[config.mk]
export PLATFORM = ihp-sg13g2
export DESIGN_NAME = serial_digit_adder
export DESIGN_NICKNAME = d
export VERILOG_FILES = /design/src/rtl/serial_digit_adder_pkg.sv /design/src/rtl/serial_digit_adder_digit_adder.sv /design/src/rtl/serial_digit_adder.sv
export SDC_FILE = /design/constraint.sdc
export NUM_CORES = 1
export LEC_CHECK = 0
export ABC_AREA = 0
export BUFFER_PORTS_ARGS = -buffer_cell sg13g2_buf_4
export CAP_MARGIN = 5
export CORE_ASPECT_RATIO = 0.6
export CORE_MARGIN = 17
export CORE_UTILIZATION = 40
export DETAILED_ROUTE_END_ITERATION = 12
export GPL_ROUTABILITY_DRIVEN = 1
export PLACE_DENSITY_LB_ADDON = 0.2
export SETUP_SLACK_MARGIN = 0.3
export SLEW_MARGIN = 20
export SYNTH_ARGS = -nofsm -noshare
export SYNTH_HDL_FRONTEND = slang
export SYNTH_HIERARCHICAL = 1
export SYNTH_SLANG_ARGS = --single-unit
export TNS_END_PERCENT = 50
[constraint.sdc]
create_clock -name clk -period 2.9 [get_ports clk]
set_input_delay 0.145 -clock clk [delete_from_list [all_inputs] [get_ports clk]]
set_output_delay 0.145 -clock clk [all_outputs]
set_load 0.05 [all_outputs]
[src/rtl/serial_digit_adder_pkg.sv]
// serial_digit_adder_pkg: shared FSM state type and counter sizing helper
package serial_digit_adder_pkg;

    typedef enum logic [1:0] {IDLE, RUN, DONE} state_t;

    function automatic int cnt_width(input int width, input int digit);
        return (width / digit) > 1 ? $clog2(width / digit) : 1;
    endfunction

endpackage

[src/rtl/serial_digit_adder_digit_adder.sv]
// digit_adder: combinational DIGIT-bit ripple of full-adder cells
module digit_adder #(
    parameter int DIGIT = 4
) (
    input  logic [DIGIT-1:0] x,
    input  logic [DIGIT-1:0] y,
    input  logic             ci,
    output logic [DIGIT-1:0] s,
    output logic             co
);

    logic [DIGIT:0] c;

    assign c[0] = ci;
    assign co   = c[DIGIT];

    for (genvar i = 0; i < DIGIT; i++) begin : g_fa
        assign s[i]   = x[i] ^ y[i] ^ c[i];
        assign c[i+1] = (x[i] & y[i]) | (c[i] & (x[i] ^ y[i]));
    end

endmodule

[src/rtl/serial_digit_adder.sv]
// serial_digit_adder: WIDTH-bit adder working DIGIT bits per cycle with valid/ready handshakes; SERIAL_DIGIT_ADDER_SUB_EN adds sub/ovf
module serial_digit_adder
    import serial_digit_adder_pkg::*;
#(
    parameter int WIDTH = 16,
    parameter int DIGIT = 4
) (
    input  logic             clk,
    input  logic             rst_n,
    input  logic             in_valid,
    output logic             in_ready,
    input  logic [WIDTH-1:0] a,
    input  logic [WIDTH-1:0] b,
    input  logic             cin,
`ifdef SERIAL_DIGIT_ADDER_SUB_EN
    input  logic             sub,
    output logic             ovf,
`endif
    output logic             out_valid,
    input  logic             out_ready,
    output logic [WIDTH-1:0] sum,
    output logic             cout,
    output logic             busy
);

    localparam int N  = WIDTH / DIGIT;
    localparam int CW = cnt_width(WIDTH, DIGIT);

    if (WIDTH % DIGIT != 0) begin : g_bad_digit
        $error("serial_digit_adder: WIDTH must be a multiple of DIGIT");
    end

    state_t           state;
    logic [CW-1:0]    cnt;
    logic             carry;
    logic [WIDTH-1:0] a_sh;
    logic [WIDTH-1:0] b_sh;
    logic [WIDTH-1:0] sum_sh;
    logic [DIGIT-1:0] ds;
    logic             dco;

    digit_adder #(.DIGIT(DIGIT)) u_digit (
        .x  (a_sh[DIGIT-1:0]),
        .y  (b_sh[DIGIT-1:0]),
        .ci (carry),
        .s  (ds),
        .co (dco)
    );

    assign in_ready  = state == IDLE;
    assign out_valid = state == DONE;
    assign busy      = state != IDLE;
    assign sum       = sum_sh;
    assign cout      = carry;

    // handshake FSM and digit-serial datapath: one digit per RUN cycle, LSB first
    always_ff @(posedge clk or negedge rst_n) begin
        if (!rst_n) begin
            state  <= IDLE;
            cnt    <= '0;
            carry  <= 1'b0;
            a_sh   <= '0;
            b_sh   <= '0;
            sum_sh <= '0;
`ifdef SERIAL_DIGIT_ADDER_SUB_EN
            ovf    <= 1'b0;
`endif
        end else begin
            case (state)
                IDLE: if (in_valid) begin
                    a_sh  <= a;
`ifdef SERIAL_DIGIT_ADDER_SUB_EN
                    b_sh  <= sub ? ~b : b;
                    carry <= sub | cin;
`else
                    b_sh  <= b;
                    carry <= cin;
`endif
                    cnt   <= '0;
                    state <= RUN;
                end
                RUN: begin
                    sum_sh <= WIDTH'({ds, sum_sh} >> DIGIT);
                    a_sh   <= a_sh >> DIGIT;
                    b_sh   <= b_sh >> DIGIT;
                    carry  <= dco;
                    cnt    <= cnt + CW'(1);
                    if (cnt == CW'(N - 1)) begin
                        state <= DONE;
`ifdef SERIAL_DIGIT_ADDER_SUB_EN
                        ovf   <= (a_sh[DIGIT-1] == b_sh[DIGIT-1]) && (ds[DIGIT-1] != a_sh[DIGIT-1]);
`endif
                    end
                end
                DONE: if (out_ready) state <= IDLE;
                default: state <= IDLE;
            endcase
        end
    end

endmodule

==> impl_metrics.yaml <==
worst_setup_path:
  path_max_fanout: 7
  path_class: "reg2reg"
  critical_path.top_delay_family: "buffers and inverters"
  cp_cell_sequence: "nor2_2 -> or2_1 -> buf_1 -> buf_1 -> buf_1 -> a221oi_1"
  crit_arrival_ns: 1.33
  crit_slowest_cell: "dfrbpq_1"
  cp.required_ns: 2.93
  critical_path.endpoint_type: "flop"
  worst-path-buf-inv: 3
  max_stage_delay_ns: 0.25
  critPathMostFrequentCell: "buf_1"
  crit_path_start_kind: "flop"
min_path:
  min_path_type: "in2reg"
pwr:
  peakVddDrop_mv: 3.13
  power_leakage_nw: 368
  power.density_nw_per_um2: 577
timing:
  rsz0062_at_grt: "no"
  fmax_mhz: 768
  fin_tns_setup_ns: 0
  fanout_violations: 0
  setup_viol: 0
  finalCriticalPeriod_ns: 1.30
  max_slew_margin_pct: 87.0
  skew_ns: 0.00381
  hold_viol_final: 0
  fin_crit_sh_pct: 44.9
  slew_viol_final: 0
  worst-slew-pin-transition_ns: 0.327
finish:
  drive_gt1_share_pct: 19.9
  multi_input_area_um2: 1650
  final-seq-area_um2: 2600
  final_nets: 372
  n_fill_cell: 629
  antenna-diode-count: 0
  fin_util_pct: 51.7
  area_growth_pct: 22.6
  final_common_cell: "buf_4"
  layout_common_cells: "buf_4 (56), dfrbpq_1 (53), inv_1 (35)"
status:
  status: "finished, final reports clean"
detailed_routing:
  metal4_length_um: 55
  postRouteAntennaNets: 0
  via_count: 1973
  drtIter0Drc: 122
  avgViaCountPerCell: 5.87
  drt-metal2-wl_mm: 4.04
  drc: 0
  avgRoutedWirePerCell_um: 25.6
  dr.pass1.iters: 4
  dr_wl_metal3_mm: 4.51
  drt_wl_total_mm: 8.61
global_routing:
  overflow: 0
  grt_pass1_vias: 2224
  grt_first_pass_wirelength_mm: 14.0
  grt_max_degree: 9
  antenna_found_initial: 0
  grtUsageTotal_pct: 6.07
yosys:
  ys_top_cells_by_area: "dfrbpq_1 (56%), a221oi_1 (7.8%), mux2_1 (6.3%)"
  ys_warn_count: 4
  ys_ff_latch: 53
  yosysSeqAreaShare_pct: 55.9
  yosysTopAreaCellShare_pct: 55.9
  synth_fp_nets: 290
  yosysUniqueCellTypes: 25
  synth_area_um2: 4640
  synth_top_cell_by_area: "dfrbpq_1"
  syn_avg_cell_area_um2: 18.4
  syn_inst: 253
cts:
  clock_sinks: 53
  cts_buffer_depth: 2
  clk_pin_slew_ns: 0.03
  post_cts.repair.setup_buffers: 0
  cts_inserted_buffers: 9
  ctsResizeCount: 0
  cts_tree: "done"
  cts-htree-levels: 3
  ctsHoldBuffers: 0
  clock_latency_ns: 0.18
  cts_root_buf: "buf_8"
die:
  top_level_ports: 57
  dieWidth_um: 173
  std_cell_rows: 21
  fp.coreArea_um2: 11000
  dieHeight_um: 117
  initial_core_util_pct: 42.2
  die-area_um2: 20300
  tapCellCount: 0
placed_design:
  dp_hpwl_mm: 6.85
  gp_congestion: 0.491
  io_buffers: 56
flow_run:
  maxCapViolations: 0
==> cells in the mapped netlist <==
cell and count:
dfrbpq_1 53, inv_1 32, nor2_1 28, a221oi_1 25, nor3_1 22, o21ai_1 21
mux2_1 16, buf_2 8, nand2_1 7, nor2b_1 7, xnor2_1 7, buf_1 5
buf_8 3, nand2b_1 3, nand3_1 3, or2_1 3, a21oi_1 2, a21o_1 1
a21oi_2 1, a22oi_1 1, and2_1 1, and3_1 1, buf_16 1, nor2_2 1
xor2_1 1
==> flip-flops by register name (all words and copies together) (netlist names) <==
| signal | count |
|---|---|
| sum | 16 |
| b_sh | 16 |
| cout | 1 |
| a_sh | 16 |
| cnt | 2 |
| state | 2 |
==> routing by layer <==
layer | GRT usage (%) | share of wire (%) | vias to the layer above
Metal1 | - | - | 1072
Metal2 | 13.4 | 47 | 886
Metal5 | 0 | 0 | -
Metal4 | 0 | 0.64 | 0
Metal3 | 11.1 | 52 | 15
==> worst min-delay path: cells and delay by family <==
kind,cells,cell delay (ns)
buffers and inverters,1,0.06
AND/OR/NAND/NOR,2,0.07
==> through the flow <==
step	instance area (um^2)	setup slack, ns	hold slack (ns)	power [W]	cells
floorplan	4640	1.71	0.242	0.00257	253
global placement	5460	1.68	0.285	0.00288	324
detailed placement	5460	1.63	0.287	0.00289	324
CTS	5690	1.60	0.119	0.00331	336
global route	5690	1.48	0.125	0.00348	336
finish	5690	1.60	0.125	0.00328	336
==> path summary, 6_finish.rpt <==
| check | start | end | slack [ns] | depth (start not counted) |
|---|---|---|---|---|
| max | state[0] | a_sh[4] | 1.60 | 6 |
| min | b[13] | b_sh[13] | 0.12 | 3 |
| max reg2reg | state[0] | a_sh[4] | 1.60 | 6 |
| min reg2reg | a_sh[13] | a_sh[13] | 0.29 | 2 |
| max in group asynchronous | rst_n | a_sh[12] | 2.02 | 4 |
| min in group asynchronous | rst_n | sum[15] | 0.15 | 1 |
==> logic make-up after synthesis <==
| logic type | after synthesis | share of synthesized area (%) |
|---|---|---|
| xor gates and xnor gates | 8 | 2.50 |
| buffers and inverters | 49 | 8.60 |
| and+or+nand+nor | 76 | 13.6 |
| DFF | 53 | 55.9 |
| muxes | 16 | 6.25 |
| AOI/OAI and AO/OA | 51 | 13.1 |
==> power breakdown <==
part,internal (W),switching (W)
sequential,0.00149,0.000166
combinational,0.000556,0.000666
clock,0.000231,0.000176
total,0.00227,0.00101
==> area by class of cell <==
type | instances | area share (%)
flip-flops and latches | 53 | 45.6
multi-input cells | 151 | 28.9
repair buffers | 88 | 18.4
clock buffers | 9 | 3.73
inverters | 32 | 3.06
clock inverters | 3 | 0.287
No activity file was read; power rests on OpenSTA's default activity.
